--- src/rtl/dmem_access_seq_if.sv ---
// Data-memory port bundle between the access sequencer (master) and the memory (slave).
// The request side is driven by the master; ack and read data come back from the slave.
interface dmem_access_seq_if #(
  parameter int DATA_W = 32,
  parameter int ADDR_W = 32
);
  logic              mem_req;
  logic              mem_we;
  logic [ADDR_W-1:0] mem_addr;
  logic [DATA_W-1:0] mem_wdata;
  logic              mem_ack;
  logic [DATA_W-1:0] mem_rdata;

  modport master (
    output mem_req,
    output mem_we,
    output mem_addr,
    output mem_wdata,
    input  mem_ack,
    input  mem_rdata
  );

  modport slave (
    input  mem_req,
    input  mem_we,
    input  mem_addr,
    input  mem_wdata,
    output mem_ack,
    output mem_rdata
  );
endinterface

--- src/rtl/dmem_access_seq.sv ---
// Load/store access sequencer: turns decoder MemRead/MemWrite into a req/ack memory access,
// stalls the pipeline while outstanding, and aborts accesses that are never acknowledged.
module dmem_access_seq #(
  parameter int DATA_W  = 32,
  parameter int ADDR_W  = 32,
  parameter int TIMEOUT = 15
) (
  input  logic              clk,
  input  logic              reset,
  input  logic              mem_read_i,
  input  logic              mem_write_i,
  input  logic [ADDR_W-1:0] addr_i,
  input  logic [DATA_W-1:0] wdata_i,
  output logic              stall,
  output logic [DATA_W-1:0] rdata_o,
  output logic              rdata_valid,
  output logic              timeout_err,
  dmem_access_seq_if.master mem
);

  localparam int              CNT_W    = $clog2(TIMEOUT + 1);
  localparam logic [CNT_W-1:0] CNT_LAST = CNT_W'(TIMEOUT - 1);

  typedef enum logic [1:0] {
    S_IDLE,
    S_WAIT,
    S_DONE
  } state_t;

  state_t            r_state;
  logic [CNT_W-1:0]  r_cnt;
  logic              r_req;
  logic              r_we;
  logic [ADDR_W-1:0] r_addr;
  logic [DATA_W-1:0] r_wdata;
  logic [DATA_W-1:0] r_rdata;
  logic              r_rvalid;
  logic              r_terr;

  logic              w_req_in;
  logic              w_last;

  assign w_req_in = mem_read_i | mem_write_i;
  assign w_last   = (r_cnt == CNT_LAST);

  // Stall must cover the request cycle itself, so it cannot wait for the state register.
  assign stall = ((r_state == S_IDLE) & w_req_in) | (r_state == S_WAIT);

  always_ff @(posedge clk or posedge reset) begin
    if (reset) begin
      r_state  <= S_IDLE;
      r_cnt    <= '0;
      r_req    <= 1'b0;
      r_we     <= 1'b0;
      r_addr   <= '0;
      r_wdata  <= '0;
      r_rdata  <= '0;
      r_rvalid <= 1'b0;
      r_terr   <= 1'b0;
    end else begin
      case (r_state)
        S_IDLE: begin
          r_rvalid <= 1'b0;
          if (w_req_in) begin
            r_addr  <= addr_i;
            r_wdata <= wdata_i;
            r_we    <= mem_write_i;
            r_cnt   <= '0;
            r_req   <= 1'b1;
            r_state <= S_WAIT;
          end
        end
        S_WAIT: begin
          // Ack is checked first so an ack on the last allowed cycle still completes cleanly.
          if (mem.mem_ack) begin
            if (!r_we) begin
              r_rdata <= mem.mem_rdata;
            end
            r_rvalid <= ~r_we;
            r_req    <= 1'b0;
            r_state  <= S_DONE;
          end else if (w_last) begin
            r_terr   <= 1'b1;
            r_rdata  <= '0;
            r_rvalid <= ~r_we;
            r_req    <= 1'b0;
            r_state  <= S_DONE;
          end else begin
            r_cnt <= r_cnt + CNT_W'(1);
          end
        end
        S_DONE: begin
          r_rvalid <= 1'b0;
          r_state  <= S_IDLE;
        end
        default: begin
          r_req    <= 1'b0;
          r_rvalid <= 1'b0;
          r_state  <= S_IDLE;
        end
      endcase
    end
  end

  assign mem.mem_req   = r_req;
  assign mem.mem_we    = r_we;
  assign mem.mem_addr  = r_addr;
  assign mem.mem_wdata = r_wdata;

  assign rdata_o     = r_rdata;
  assign rdata_valid = r_rvalid;
  assign timeout_err = r_terr;

endmodule

--- src/flat_wrapper.sv ---
// flat-port wrapper written by rule: the top's interface ports become plain ports
module dmem_access_seq_flat 
#(
  parameter int DATA_W  = 32,
  parameter int ADDR_W  = 32,
  parameter int TIMEOUT = 15
)
  (clk, reset, mem_read_i, mem_write_i, addr_i, wdata_i, stall, rdata_o, rdata_valid, timeout_err, mem_mem_req, mem_mem_we, mem_mem_addr, mem_mem_wdata, mem_mem_ack, mem_mem_rdata);
  dmem_access_seq_if #(.DATA_W(DATA_W), .ADDR_W(ADDR_W)) mem_i ();
  input  logic clk;
  input  logic reset;
  input  logic mem_read_i;
  input  logic mem_write_i;
  input  logic [ADDR_W-1:0] addr_i;
  input  logic [DATA_W-1:0] wdata_i;
  output logic stall;
  output logic [DATA_W-1:0] rdata_o;
  output logic rdata_valid;
  output logic timeout_err;
  output wire logic [$bits(mem_i.mem_req)-1:0] mem_mem_req;
  output wire logic [$bits(mem_i.mem_we)-1:0] mem_mem_we;
  output wire logic [$bits(mem_i.mem_addr)-1:0] mem_mem_addr;
  output wire logic [$bits(mem_i.mem_wdata)-1:0] mem_mem_wdata;
  input wire logic [$bits(mem_i.mem_ack)-1:0] mem_mem_ack;
  input wire logic [$bits(mem_i.mem_rdata)-1:0] mem_mem_rdata;
  assign mem_mem_req = mem_i.mem_req;
  assign mem_mem_we = mem_i.mem_we;
  assign mem_mem_addr = mem_i.mem_addr;
  assign mem_mem_wdata = mem_i.mem_wdata;
  assign mem_i.mem_ack = mem_mem_ack;
  assign mem_i.mem_rdata = mem_mem_rdata;
  dmem_access_seq #(.DATA_W(DATA_W), .ADDR_W(ADDR_W), .TIMEOUT(TIMEOUT)) u_core (.clk(clk), .reset(reset), .mem_read_i(mem_read_i), .mem_write_i(mem_write_i), .addr_i(addr_i), .wdata_i(wdata_i), .stall(stall), .rdata_o(rdata_o), .rdata_valid(rdata_valid), .timeout_err(timeout_err), .mem(mem_i));
endmodule
--- config.mk ---
export PLATFORM = ihp-sg13g2
export DESIGN_NAME = dmem_access_seq_flat
export DESIGN_NICKNAME = d
export VERILOG_FILES = /design/src/rtl/dmem_access_seq_if.sv /design/src/rtl/dmem_access_seq.sv /design/src/flat_wrapper.sv
export SDC_FILE = /design/constraint.sdc
export NUM_CORES = 1
export LEC_CHECK = 0
export BUFFER_PORTS_ARGS = -buffer_cell sg13g2_buf_4
export CORE_UTILIZATION = 49
export CTS_CLUSTER_SIZE = 4
export DETAILED_ROUTE_END_ITERATION = 7
export GPL_ROUTABILITY_DRIVEN = 0
export PLACE_DENSITY = 0.81
export RECOVER_POWER = 100
export SYNTH_ARGS = -nofsm -noshare
export SYNTH_HDL_FRONTEND = slang
export SYNTH_SLANG_ARGS = --single-unit
--- constraint.sdc ---
create_clock -name clk -period 3.8 [get_ports clk]
set_input_delay 0.95 -clock clk [delete_from_list [all_inputs] [get_ports clk]]
set_output_delay 0.95 -clock clk [all_outputs]
set_load 0.02 [all_outputs]
--- ihp-sg13g2_excerpts/config.mk ---
# Excerpt of ihp-sg13g2/config.mk
# The design's config.mk overrides what is set with ?=.
export DONT_USE_CELLS += \
sg13g2_lgcp_1 \
sg13g2_sighold \
sg13g2_slgcp_1 \
sg13g2_dfrbp_2
export IO_PLACER_V ?= Metal2
export IO_PLACER_H ?= Metal3
export CORE_MARGIN ?= 17.5
export PLACE_DENSITY ?= 0.65
export MIN_ROUTING_LAYER    ?= Metal2
export MAX_ROUTING_LAYER    ?= Metal5
--- ihp-sg13g2_excerpts/tech.lef ---
# Excerpt of ihp-sg13g2/lef/sg13g2_tech.lef
LAYER Metal1
  TYPE ROUTING ;
  DIRECTION HORIZONTAL ;
  PITCH 0.42 ;
  WIDTH 0.16 ;
END Metal1
LAYER Metal2
  TYPE ROUTING ;
  DIRECTION VERTICAL ;
  PITCH 0.48 ;
  WIDTH 0.20 ;
END Metal2
LAYER Metal3
  TYPE ROUTING ;
  DIRECTION HORIZONTAL ;
  PITCH 0.42 ;
  WIDTH 0.20 ;
END Metal3
LAYER Metal4
  TYPE ROUTING ;
  DIRECTION VERTICAL ;
  PITCH 0.48 ;
  WIDTH 0.20 ;
END Metal4
LAYER Metal5
  TYPE ROUTING ;
  DIRECTION HORIZONTAL ;
  PITCH 0.42 ;
  WIDTH 0.20 ;
END Metal5
# Excerpt of ihp-sg13g2/lef/sg13g2_stdcell.lef
SITE CoreSite
  CLASS CORE ;
  SIZE 0.48 BY 3.78 ;
END CoreSite
--- ihp-sg13g2_excerpts/setRC.tcl ---
# Excerpt of ihp-sg13g2/setRC.tcl
# Resistance in kohm and capacitance in pF, per um of wire. Final timing uses extracted values instead.
set_layer_rc -layer Metal2 -resistance 2.53519E-03 -capacitance 1.69121E-04
set_layer_rc -layer Metal3 -resistance 1.54329E-03 -capacitance 1.82832E-04
set_layer_rc -layer Metal4 -resistance 6.31424E-04 -capacitance 1.66454E-04
set_layer_rc -layer Metal5 -resistance 6.84051E-04 -capacitance 8.57431E-05
set_wire_rc -signal -resistance 2.07259E-03 -capacitance 1.73072E-04
set_wire_rc -clock -resistance 2.48603E-03 -capacitance 1.44812E-04
--- ihp-sg13g2_excerpts/cells.lib ---
/* Parts of the Liberty data used for synthesis and timing (excerpt, values as in the source). It
   holds, for a selection of cell families, the type with the most instances after synthesis (run
   1). It also covers part of the worst setup path after layout (run 1). Delay tables are given for
   some arcs of that path, cut to the rows and columns near its slews and loads. Other cells,
   attributes and tables are omitted. */
/* ihp-sg13g2/lib/sg13g2_stdcell_typ_1p20V_25C.lib */
library (sg13g2_stdcell_typ_1p20V_25C) {
  delay_model : table_lookup;
  capacitive_load_unit (1,pf);
  leakage_power_unit : "1pW";
  time_unit : "1ns";
  voltage_unit : "1V";
  nom_temperature : 25;
  nom_voltage : 1.2;
  operating_conditions (sg13g2_stdcell_typ_1p20V_25C) {
    process : 1;
    temperature : 25;
    voltage : 1.2;
  }
  lu_table_template (TIMING_DELAY_7x7ds1) {
    variable_1 : input_net_transition;
    variable_2 : total_output_net_capacitance;
  }
  cell (sg13g2_buf_1) {
    area : 7.2576;
    cell_leakage_power : 110.317;
    pin (X) {
      direction : "output";
      function : "A";
      timing () {
        related_pin : "A";
        timing_sense : positive_unate;
        timing_type : combinational;
        cell_rise (TIMING_DELAY_7x7ds1) {
          index_1 ("0.0186, 0.0966");
          index_2 ("0.001, 0.0234, 0.039");
          values ( \
            "0.0497009, 0.115315, 0.158891", \
            "0.0829743, 0.149228, 0.192875" \
          );
        }
      }
    }
    pin (A) {
      direction : "input";
      capacitance : 0.00226339;
    }
  }
  cell (sg13g2_dfrbpq_1) {
    area : 48.9888;
    cell_leakage_power : 510.516;
    pin (Q) {
      direction : "output";
      function : "IQ";
    }
    pin (CLK) {
      direction : "input";
      capacitance : 0.00276968;
    }
    pin (D) {
      direction : "input";
      capacitance : 0.00141962;
    }
    pin (RESET_B) {
      direction : "input";
      capacitance : 0.00508666;
    }
    ff (IQ,IQN) {
      clear : "RESET_B'";
      clocked_on : "CLK";
      next_state : "D";
    }
  }
  cell (sg13g2_mux2_1) {
    area : 18.144;
    cell_leakage_power : 246.339;
    pin (X) {
      direction : "output";
      function : "(!S*A0)+(S*A1)";
    }
    pin (A0) {
      direction : "input";
      capacitance : 0.00278055;
    }
    pin (A1) {
      direction : "input";
      capacitance : 0.00288461;
    }
    pin (S) {
      direction : "input";
      capacitance : 0.00505031;
    }
  }
  cell (sg13g2_nand2b_1) {
    area : 9.072;
    pin (Y) {
      direction : "output";
      function : "!(!A_N*B)";
      timing () {
        related_pin : "A_N";
        timing_sense : positive_unate;
        timing_type : combinational;
        cell_rise (TIMING_DELAY_7x7ds1) {
          index_1 ("0.174, 0.3294, 0.6408");
          index_2 ("0.001, 0.0234");
          values ( \
            "0.106475, 0.173123", \
            "0.136113, 0.205001", \
            "0.176159, 0.251246" \
          );
        }
      }
    }
    pin (A_N) {
      direction : "input";
      capacitance : 0.00224218;
    }
    pin (B) {
      direction : "input";
      capacitance : 0.00302537;
    }
  }
  cell (sg13g2_nor2_1) {
    area : 7.2576;
    pin (Y) {
      direction : "output";
      function : "!(A+B)";
      timing () {
        related_pin : "A";
        timing_sense : negative_unate;
        timing_type : combinational;
        cell_fall (TIMING_DELAY_7x7ds1) {
          index_1 ("0.0186, 0.0966");
          index_2 ("0.001, 0.0234");
          values ( \
            "0.025147, 0.0766595", \
            "0.0514367, 0.123247" \
          );
        }
      }
    }
    pin (A) {
      direction : "input";
      capacitance : 0.00304068;
    }
    pin (B) {
      direction : "input";
      capacitance : 0.00291906;
    }
  }
  cell (sg13g2_nor2b_1) {
    area : 9.072;
    cell_leakage_power : 130.258;
    pin (Y) {
      direction : "output";
      function : "!(A+!B_N)";
      timing () {
        related_pin : "A";
        timing_sense : negative_unate;
        timing_type : combinational;
        cell_rise (TIMING_DELAY_7x7ds1) {
          index_1 ("0.0186, 0.0966");
          index_2 ("0.001, 0.0234, 0.039");
          values ( \
            "0.035322, 0.168088, 0.258256", \
            "0.0582541, 0.20336, 0.293643" \
          );
        }
      }
    }
    pin (A) {
      direction : "input";
      capacitance : 0.00292348;
    }
    pin (B_N) {
      direction : "input";
      capacitance : 0.00226593;
    }
  }
}
Use of the excerpt's cells after synthesis (run 1).
Instances and area: mux2_1 (count 129, area 2340.6 sq um); dfrbpq_1 (count 106, area 5192.8 sq um); nor2b_1 (count 34, area 308.4 sq um); buf_1 (count 8, area 58.1 sq um); nor2_1 (count 5, area 36.3 sq um); nand2b_1 (count 2, area 18.1 sq um); types not in the excerpt (20) (count 39, area 431.8 sq um); all cells (count 323, area 8386.1 sq um).

Slew, load and delay along the final worst setup path (run 1). Extracted parasitics: loads include the wires, and delays are computed at the effective capacitance, not at the whole load.

Path type: input to output. Input arrival: 0.9500 ns.

Arc by arc: buf_1 (pins A -> X, edge in and out rise -> rise, wire delay to the input 0.0000 ns, input slew 0.0001 ns, fanout 3, load capacitance 0.0142 pF, cell delay 0.0803 ns, output arrival 1.0303 ns); nor2_1 (pins A -> Y, edge in and out rise -> fall, wire delay to the input 0.0002 ns, input slew 0.0653 ns, fanout 1, load capacitance 0.0075 pF, cell delay 0.0592 ns, output arrival 1.0897 ns); nor2b_1 (pins A -> Y, edge in and out fall -> rise, wire delay to the input 0.0001 ns, input slew 0.0408 ns, fanout 7, load capacitance 0.0358 pF, cell delay 0.2493 ns, output arrival 1.3391 ns); nand2b_1 (pins A_N -> Y, edge in and out rise -> rise, wire delay to the input 0.0010 ns, input slew 0.3046 ns, fanout 1, load capacitance 0.0037 pF, cell delay 0.1397 ns, output arrival 1.4797 ns); buf_1 (pins A -> X, edge in and out rise -> rise, wire delay to the input 0.0000 ns, input slew 0.0654 ns, fanout 1, load capacitance 0.0267 pF, cell delay 0.1445 ns, output arrival 1.6243 ns).

Arrival: 1.6248 ns. Required time: 2.8500 ns. Path slack: 1.2252 ns.

==> reports/metrics.yaml, run 1 <==
run_status:
  status: "finished with violations"
  failed_checks: "fanout limit"
detailed_routing:
  initialDrtViolationCount: 73
  routed_wirelength_um: 17700
  route.detailed.wl_per_inst_um: 31.1
  remaining_drc_errors: 0
  drtAntennaViolNets: 0
  vias_per_cell: 5.70
  vias_after_detailed_routing: 3242
  drtPass1Iterations: 4
die:
  die_height_um: 166
  floorplan.die_area_mm2: 0.0275
  nWellTaps: 0
  fp.coreArea_mm2: 0.0168
  dieWidth_um: 166
  initial_utilization_pct: 50.0
  pin_count: 202
  rows: 34
synthesis:
  postSynthAreaPerCell_um2: 26.0
  synth_net_count: 424
  post_synth_instance_area_mm2: 0.00839
  yosysWarnings: 1
  seq_area_frac_synth_pct: 61.9
  yosys.cell_types.count: 26
  number_of_storage_elements_in_the_synthesis_netlist: 106
  netlist_instances: 323
power_and_ir_drop:
  power_leakage_nw: 447
  totalPowerFinal_mw: 4.65
  worst_ir_drop_vdd_mv: 9.55
  cellPowerDensity_mw_per_mm2: 420
cts:
  cts_root_buffer: "sg13g2_buf_4"
  cts_tree: "done"
  tritoncts_num_sinks: 106
  worst_setup_hold_path_clk_slew_ns: 0.03
  cts_inserted_buffers: 17
  cts_hold_buffers: 0
  max_h_tree_level: 4
  clock_tree.buffer_depth: 2
  worst_skew_pair.late_latency_ns: 0.33
  number_of_resized_instances_in_the_post_cts_repair_step: 0
  postCtsSetupBuffers: 0
placed_design:
  post-place-cells: 546
  io_buffers: 201
  detailedPlacementHpwl_um: 14500
  place_ws_ns: 1.22
cells_and_area:
  fin_cells: 569
  layout-drive-gt1-share_pct: 20.4
  layout-area-overhead-vs-synth_pct: 31.9
  finish.net_count: 666
  n_antenna_cell: 0
grt:
  grt_pass1_wl_um: 27200
  first_global_vias: 3635
  grt_antenna_before_repair: 0
  maximum_number_of_pins_on_one_net_before_global_route_repair: 17
  grt_overflow: 0
  gr-usage-all-layers_pct: 8.72
worst_setup_path:
  timing_worst_setup_path_type: "in2out"
  cp_data_required_time_ns: 2.85
  cp_max_fo: 7
  crit_reg_reg_endpoint: "u_core.mem.mem_wdata[9]"
  worstSetupStartpointType: "primary input"
  r2r.worst_path.cells: 7
  regToRegSetupSlack_ns: 1.87
  r2r-start: "u_core.r_state[0]"
  timing.critical_path.arrival_ns: 1.62
  critical_path.endpoint_type: "output pin"
timing:
  relSlewSlack_pct: 84.7
  fanout_violations: 1
  post-route-min-period_ns: 2.57
  achievable-frequency_mhz: 388
  setup_viol_count_final: 0
  worstMarginPinSlew_ns: 0.383
  timing.final.crit_share_pct: 67.8
  finalMaxSlewViolations: 0
  setup_slack_ns: 1.23
  totalNegativeSetupSlack_ns: 0
  hold_violations: 0
  rsz0062_at_grt: "false"
  clock-skew-final_ns: 0.00522
worst_hold_path:
  holdPathEnd: "u_core.timeout_err"
  holdPathStages: 1
  worstHoldPathType: "reg2reg"
  hold_start: "u_core.timeout_err"
flow_run:
  max_cap_violations: 0
[power breakdown]
part           switching, mW  total, mW  internal (mW)
Combinational          0.777       1.59          0.814
Clock                  0.263      0.586          0.322
Sequential             0.212       2.47           2.26
[state kept, by name, indices dropped and copies added (netlist names)]
register / flops
u_core.timeout_err: 1
u_core.rdata_o: 32
u_core.mem.mem_wdata: 32
u_core.mem.mem_addr: 32
u_core.r_cnt: 4
u_core.rdata_valid: 1
u_core.mem.mem_req: 1
u_core.mem.mem_we: 1
u_core.r_state: 2
[cell usage after synthesis (all sizes together)]
master / instances / share of area (%)
mux2: 129 / 28
dfrbpq: 106 / 62
nor2b: 34 / 3.7
buf: 17 / 2.2
nor2: 7 / 0.69
inv: 4 / 0.26
a21oi: 3 / 0.32
nand2: 3 / 0.26
nand2b: 3 / 0.39
nand3: 3 / 0.32
a21o: 2 / 0.30
nor4: 2 / 0.39
o21ai: 2 / 0.22
a22oi: 1 / 0.13
and2: 1 / 0.11
nand3b: 1 / 0.15
nand4: 1 / 0.13
nor3: 1 / 0.11
or3: 1 / 0.17
or4: 1 / 0.17
xor2: 1 / 0.17
[worst max path at each step]
stage,startpoint,endpoint,slack (ns),cells past startpoint
6_report,mem_read_i,stall,1.23,5
5_1_grt,mem_read_i,stall,1.12,5
4_1_cts,mem_read_i,stall,1.24,5
3_5_place_dp,mem_read_i,u_core.mem.mem_wdata[4],1.22,8
3_3_place_gp,mem_read_i,stall,1.28,5
2_1_floorplan,reset,u_core.mem.mem_addr[0],0.82,1
[cell usage in the layout (no fill, tap or decap), types with 2 or more instances in the layout]
cell / netlist / final
sg13g2_nor4_1: 1 / 2
sg13g2_nor2b_1: 34 / 34
sg13g2_nand2_1: 3 / 3
sg13g2_nand3_1: 3 / 3
sg13g2_buf_8: 3 / 16
sg13g2_nand2b_1: 2 / 3
sg13g2_o21ai_1: 2 / 2
sg13g2_inv_1: 4 / 10
sg13g2_buf_4: 0 / 99
sg13g2_mux2_1: 129 / 129
sg13g2_nor2_1: 5 / 7
sg13g2_buf_1: 8 / 141
sg13g2_a21oi_1: 3 / 3
sg13g2_dfrbpq_1: 106 / 106
sg13g2_a21o_1: 2 / 2
[area by class of cell]
class                           count  area, um2
Fill cell                         788       5720
Timing Repair Buffer              240       2460
Clock buffer                       17        392
Inverter                            4       21.8
Sequential cell                   106       5190
Clock inverter                      6       32.7
Multi-Input combinational cell    196       2960
[metrics by stage]
step	area, um2	hold slack (ns)	utilization, %
2_1_floorplan	8390	0.280	-
3_3_place_gp	11400	0.286	68.0
3_5_place_dp	11400	0.293	68.0
4_1_cts	11800	0.303	70.5
5_1_grt	11100	0.310	65.9
6_report	11100	0.299	65.9
[routing by layer]
layer | part of all wire [%] | wire length [um] | GRT usage, % | vias up
Metal3 | 50 | 8890 | 15.5 | 28
Metal4 | 0.42 | 74 | 0 | 0
Metal5 | 0 | 0 | 0 | -
Metal2 | 49 | 8740 | 19.8 | 1502
Metal1 | - | - | - | 1712
[cell families (layout without fill, tap and decap cells)]
logic type	count (synthesis)	count (layout)	synth area share, %
AO/OA/AOI/OAI	8	8	0.973
AND/OR/NAND/NOR	58	58	6.58
XOR/XNOR	1	1	0.173
flip-flops	106	106	61.9
multiplexers	129	129	27.9
buffers and inverters	21	267	2.44
[critical path, cell delays in order]
cell	delay, ns
sg13g2_buf_1	0.08
sg13g2_nor2_1	0.06
sg13g2_nor2b_1	0.25
sg13g2_nand2b_1	0.14
sg13g2_buf_1	0.14
Power figures use the tool's default switching activity.
==> inputs of run 2 (changes only) <==
clock period = 2.6 ns   (was 3.8 ns; I/O delays follow)
==> reports/metrics.yaml, run 2 (same netlist as run 1, synthesis figures left out) <==
cts:
  cts_tree: "done"
  clock_tree.buffer_depth: 2  # unchanged
  tritoncts_num_sinks: 106  # unchanged
  cts_hold_buffers: 0  # unchanged
  worst_setup_hold_path_clk_slew_ns: 0.04  # about the same
  number_of_resized_instances_in_the_post_cts_repair_step: 0  # unchanged
  cts_inserted_buffers: 17  # unchanged
  postCtsSetupBuffers: 0  # unchanged
  cts_root_buffer: "sg13g2_buf_4"
  worst_skew_pair.late_latency_ns: 0.33  # about the same
  max_h_tree_level: 4  # unchanged
grt:
  first_global_vias: 3602  # -0.91%
  grt_overflow: 0  # unchanged
  grt_antenna_before_repair: 0  # unchanged
  grt_pass1_wl_um: 26700  # -1.9%
  gr-usage-all-layers_pct: 8.61  # -0.11 points
  maximum_number_of_pins_on_one_net_before_global_route_repair: 17  # unchanged
worst_setup_path:
  cp_max_fo: 6  # -1
  crit_slowest_cell: "sg13g2_nor2b_1"
  crit_chain: "nor2_1 > nor2b_1 > nand2b_1 > buf_1"
  critical_path.endpoint_type: "output pin"
  timing_worst_setup_path_type: "reg2out"
  path_buf_inv: 1  # -1
  crit_path_max_incr_delay_ns: 0.32  # +0.07 ns
  cp_data_required_time_ns: 1.95  # -0.90 ns
  delay_heaviest_family_cp: "simple AND/OR/NAND/NOR gates"
  timing.critical_path.arrival_ns: 1.33  # -0.29 ns
  worstSetupStartpointType: "flip-flop"
power_and_ir_drop:
  power_leakage_nw: 444  # -0.68%
  worst_ir_drop_vdd_mv: 7.18  # -25%
  cellPowerDensity_mw_per_mm2: 614  # +46%
  totalPowerFinal_mw: 6.79  # +46%
run_status:
  status: "finished with violations"
  failed_checks: "fanout limit"
detailed_routing:
  vias_per_cell: 5.66  # -0.61%
  initialDrtViolationCount: 84  # +15%
  drtPass1Iterations: 4  # unchanged
  route.detailed.wl_per_inst_um: 30.8  # -0.94%
  remaining_drc_errors: 0  # unchanged
  drtAntennaViolNets: 0  # unchanged
  vias_after_detailed_routing: 3228  # -0.43%
  routed-wl-metal4_um: 49  # -34%
  routed_wirelength_um: 17600  # -0.76%
  dr_wl_metal3_um: 8520  # -4.2%
  drt-metal2-wl_um: 9000  # +3.0%
timing:
  timing.final.crit_share_pct: 76.0
  rsz0062_at_grt: "false"
  setup_viol_count_final: 0  # unchanged
  worstMarginPinSlew_ns: 0.535  # +0.152 ns
  hold_violations: 0  # unchanged
  achievable-frequency_mhz: 506
  clock-skew-final_ns: 0.00313  # -0.00209 ns
  post-route-min-period_ns: 1.98
  finalMaxSlewViolations: 0  # unchanged
  fanout_violations: 1  # unchanged
  totalNegativeSetupSlack_ns: 0  # unchanged
  relSlewSlack_pct: 78.7  # -6.1 points
placed_design:
  io_buffers: 201  # unchanged
  detailedPlacementHpwl_um: 14700  # +1.6%
die:
  die_height_um: 166  # unchanged
  pin_count: 202  # unchanged
  nWellTaps: 0  # unchanged
  floorplan.die_area_mm2: 0.0275  # unchanged
  dieWidth_um: 166  # unchanged
  fp.coreArea_mm2: 0.0168  # unchanged
  initial_utilization_pct: 50.0  # unchanged
  rows: 34  # unchanged
worst_hold_path:
  worstHoldPathType: "reg2reg"
cells_and_area:
  layout-area-overhead-vs-synth_pct: 32.0  # about the same
  n_antenna_cell: 0  # unchanged
  filler_cell_count: 786  # -0.25%
  layout-drive-gt1-share_pct: 20.4  # -0.036 points
  finish.net_count: 667  # +0.15%
  layout.cells.most_common_list: "142 x sg13g2_buf_1, 129 x sg13g2_mux2_1, 106 x sg13g2_dfrbpq_1, 99 x sg13g2_buf_4, 34 x sg13g2_nor2b_1"
  most_frequent_standard_cell_in_the_layout_excluding_fill_and_tap_cells: "sg13g2_buf_1"
flow_run:
  max_cap_violations: 0  # unchanged
==> run 2: cell count changes in the layout (fill, tap and decap cells not counted), sizes merged <==
cell  before  now
buf      256  257
==> run 2: final timing paths <==
check | end | startpoint | slack [ns] | depth (start not counted)
worst max-delay path | stall | u_core.r_state[0] | 0.62 | 4
worst min-delay path | u_core.timeout_err | u_core.timeout_err | 0.30 | 1
worst max register to register | u_core.rdata_o[19] | u_core.r_state[0] | 0.73 | 7
worst min register to register | u_core.timeout_err | u_core.timeout_err | 0.30 | 1
max in group asynchronous | u_core.rdata_o[11] | reset | 1.20 | 5
min in group asynchronous | u_core.mem.mem_addr[16] | reset | 0.90 | 3
==> run 2: stage by stage <==
step	util (%)	cells	hold slack, ns	cell area [um2]	worst slack, ns
after detailed placement	68.0	547	0.284	11400	0.511
after global routing	66.0	570	0.307	11100	0.512
after CTS	70.6	570	0.295	11800	0.624
after floorplan	-	323	0.280	8390	0.705
after global placement	68.0	547	0.287	11400	0.559
final	66.0	570	0.300	11100	0.624
==> run 2: per-layer routing <==
layer   track usage, %  part of all wire, %  vias up
Metal1               -                    -     1708
Metal2            20.5                   51     1504
Metal3            14.6                   48       16
Metal4               0                 0.28        0
Metal5               0                    0        -
==> run 2: cell type report <==
cell class	instances	area [um2]	share of cell area (%)
clock buffer	17	392	3.54
clock inverter	6	32.7	0.295
inverter	4	21.8	0.197
timing repair buffer	241	2470	22.3
multi-input combinational	196	2960	26.8
sequential	106	5190	46.9
==> run 2: power by group <==
| part | switching (mW) | internal, mW |
|---|---|---|
| Combinational | 1.14 | 1.19 |
| Clock | 0.383 | 0.471 |
| Sequential | 0.301 | 3.30 |
| Total | 1.83 | 4.96 |
==> inputs of run 3 (changes only) <==
clock period = 2.1 ns   (was 2.6 ns; I/O delays follow)
==> reports/metrics.yaml, run 3 (same netlist as run 1, synthesis figures left out) <==
run_status:
  status: "finished with violations"
  failed_checks: "fanout limit"
worst_setup_path:
  r2r.worst_path.cells: 6  # -1
  cp_max_fo: 6  # unchanged
  crit_path_max_incr_delay_ns: 0.23  # -0.09 ns
  regToRegSetupSlack_ns: 0.42  # -0.31 ns
  crit_slowest_cell: "sg13g2_nor2b_1"
  worstSetupStartpointType: "flip-flop"
  timing.critical_path.arrival_ns: 1.18  # -0.15 ns
  timing_worst_setup_path_type: "reg2out"
  path_buf_inv: 1  # unchanged
  cp_data_required_time_ns: 1.57  # -0.38 ns
  critical_path.endpoint_type: "output pin"
  crit_chain: "nor2_1 > nor2b_1 > nand2b_1 > buf_1"
  delay_heaviest_family_cp: "simple AND/OR/NAND/NOR gates"
  crit_reg_reg_endpoint: "u_core.rdata_o[27]"
  r2r-start: "u_core.r_state[0]"
die:
  nWellTaps: 0  # unchanged
  pin_count: 202  # unchanged
  initial_utilization_pct: 50.0  # unchanged
  floorplan.die_area_mm2: 0.0275  # unchanged
  fp.coreArea_mm2: 0.0168  # unchanged
  rows: 34  # unchanged
  die_height_um: 166  # unchanged
  dieWidth_um: 166  # unchanged
grt:
  grt_overflow: 0  # unchanged
  maximum_number_of_pins_on_one_net_before_global_route_repair: 17  # unchanged
  grt_pass1_wl_um: 26800  # +0.27%
  first_global_vias: 3685  # +2.3%
  grt_antenna_before_repair: 0  # unchanged
  gr-usage-all-layers_pct: 8.65  # +0.032 points
cells_and_area:
  finish.net_count: 673  # +0.90%
  most_frequent_standard_cell_in_the_layout_excluding_fill_and_tap_cells: "sg13g2_buf_1"
  n_antenna_cell: 0  # unchanged
  filler_cell_count: 780  # -0.76%
  layout-drive-gt1-share_pct: 20.5  # +0.14 points
  layout-area-overhead-vs-synth_pct: 32.8
  layout.cells.most_common_list: "147 x sg13g2_buf_1, 129 x sg13g2_mux2_1, 106 x sg13g2_dfrbpq_1, 100 x sg13g2_buf_4, 34 x sg13g2_nor2b_1"
  layout_cell_area_excl_fill_mm2: 0.0111  # +0.56%
cts:
  worst_skew_pair.late_latency_ns: 0.34  # about the same
  cts_inserted_buffers: 17  # unchanged
  postCtsSetupBuffers: 0  # unchanged
  clock_tree.buffer_depth: 2  # unchanged
  cts_hold_buffers: 0  # unchanged
  number_of_resized_instances_in_the_post_cts_repair_step: 0  # unchanged
  cts_tree: "done"
  max_h_tree_level: 4  # unchanged
  worst_setup_hold_path_clk_slew_ns: 0.04  # about the same
  cts_root_buffer: "sg13g2_buf_4"
  tritoncts_num_sinks: 106  # unchanged
timing:
  rsz0062_at_grt: "false"
  post-route-min-period_ns: 1.70
  worstMarginPinSlew_ns: 0.401  # -0.134 ns
  clock-skew-final_ns: 0.00456  # +0.00143 ns
  setup_viol_count_final: 0  # unchanged
  hold_violations: 0  # unchanged
  totalNegativeSetupSlack_ns: 0  # unchanged
  finalMaxSlewViolations: 0  # unchanged
  relSlewSlack_pct: 84.0  # +5.3 points
  timing.final.crit_share_pct: 81.1
  fanout_violations: 1  # unchanged
  achievable-frequency_mhz: 587
detailed_routing:
  remaining_drc_errors: 0  # unchanged
  vias_after_detailed_routing: 3221  # -0.22%
  drtPass1Iterations: 4  # unchanged
  vias_per_cell: 5.59  # -1.3%
  initialDrtViolationCount: 85  # +1.2%
  route.detailed.wl_per_inst_um: 30.7  # -0.43%
  routed_wirelength_um: 17700  # +0.61%
  drtAntennaViolNets: 0  # unchanged
power_and_ir_drop:
  power_report.internal_total_mw: 6.16  # +24%
  worst_ir_drop_vdd_mv: 8.10  # +13%
  totalPowerFinal_mw: 8.41  # +24%
  p_seq_share_pct: 53.2  # about the same
  power_leakage_nw: 442  # -0.58%
  total_switching_power_mw: 2.25  # +23%
  comb_power_share_pct: 34.3  # about the same
  cellPowerDensity_mw_per_mm2: 755  # +23%
  clock_power_share_pct: 12.5  # about the same
  fraction_of_power_spent_switching_nets_pct: 26.8  # -0.16 points
worst_hold_path:
  holdPathEnd: "u_core.timeout_err"
  holdPathStages: 1  # unchanged
  worstHoldPathType: "reg2reg"
  hold_start: "u_core.timeout_err"
placed_design:
  detailedPlacementHpwl_um: 14800  # +0.14%
  io_buffers: 201  # unchanged
  placed_standard_cell_area_mm2: 0.0115  # +0.38%
flow_run:
  max_cap_violations: 0  # unchanged
## run 3: layout make-up
| class | instances | area (um2) | share of cell area [%] |
|---|---|---|---|
| clock buffers | 17 | 392 | 3.52 |
| repair buffers | 247 | 2520 | 22.6 |
| flip-flops and latches | 106 | 5190 | 46.6 |
| inverters | 4 | 21.8 | 0.196 |
| multi-input cells | 196 | 2980 | 26.7 |
| clock inverters | 6 | 32.7 | 0.293 |
## run 3: power groups by stage
stage                     logic, mW  clock network [mW]  registers [mW]
after floorplan                1.47                   0            4.96
after global placement         3.44                   0            4.54
after detailed placement       3.51                   0            4.56
after CTS                      3.52                1.08            4.54
after global routing           3.10                1.14            4.57
final                          2.89                1.05            4.47
## run 3: how the worst max path moves through the flow
stage	depth (start not counted)	slack, ns	to	start
6_report	4	0.40	stall	u_core.r_state[0]
3_5_place_dp	7	0.43	u_core.mem.mem_addr[29]	mem_read_i
4_1_cts	4	0.39	stall	u_core.r_state[0]
3_3_place_gp	7	0.45	u_core.mem.mem_wdata[0]	mem_read_i
2_1_floorplan	1	0.44	u_core.mem.mem_addr[0]	reset
5_1_grt	6	0.24	u_core.rdata_o[27]	u_core.r_state[0]
## run 3: metal layers
metal	vias up	track usage (%)	wire length (um)
Metal5	-	0	0
Metal1	1719	-	-
Metal3	26	15.0	8540
Metal2	1476	20.1	9070
Metal4	0	0	73
## run 3: stage by stage
stage / setup slack (ns) / util, % / cells / hold slack [ns]
2_1_floorplan: 0.439 / - / 323 / 0.280
3_3_place_gp: 0.452 / 68.3 / 553 / 0.287
3_5_place_dp: 0.430 / 68.3 / 553 / 0.294
4_1_cts: 0.388 / 70.8 / 576 / 0.306
5_1_grt: 0.241 / 66.3 / 576 / 0.310
6_report: 0.396 / 66.3 / 576 / 0.294
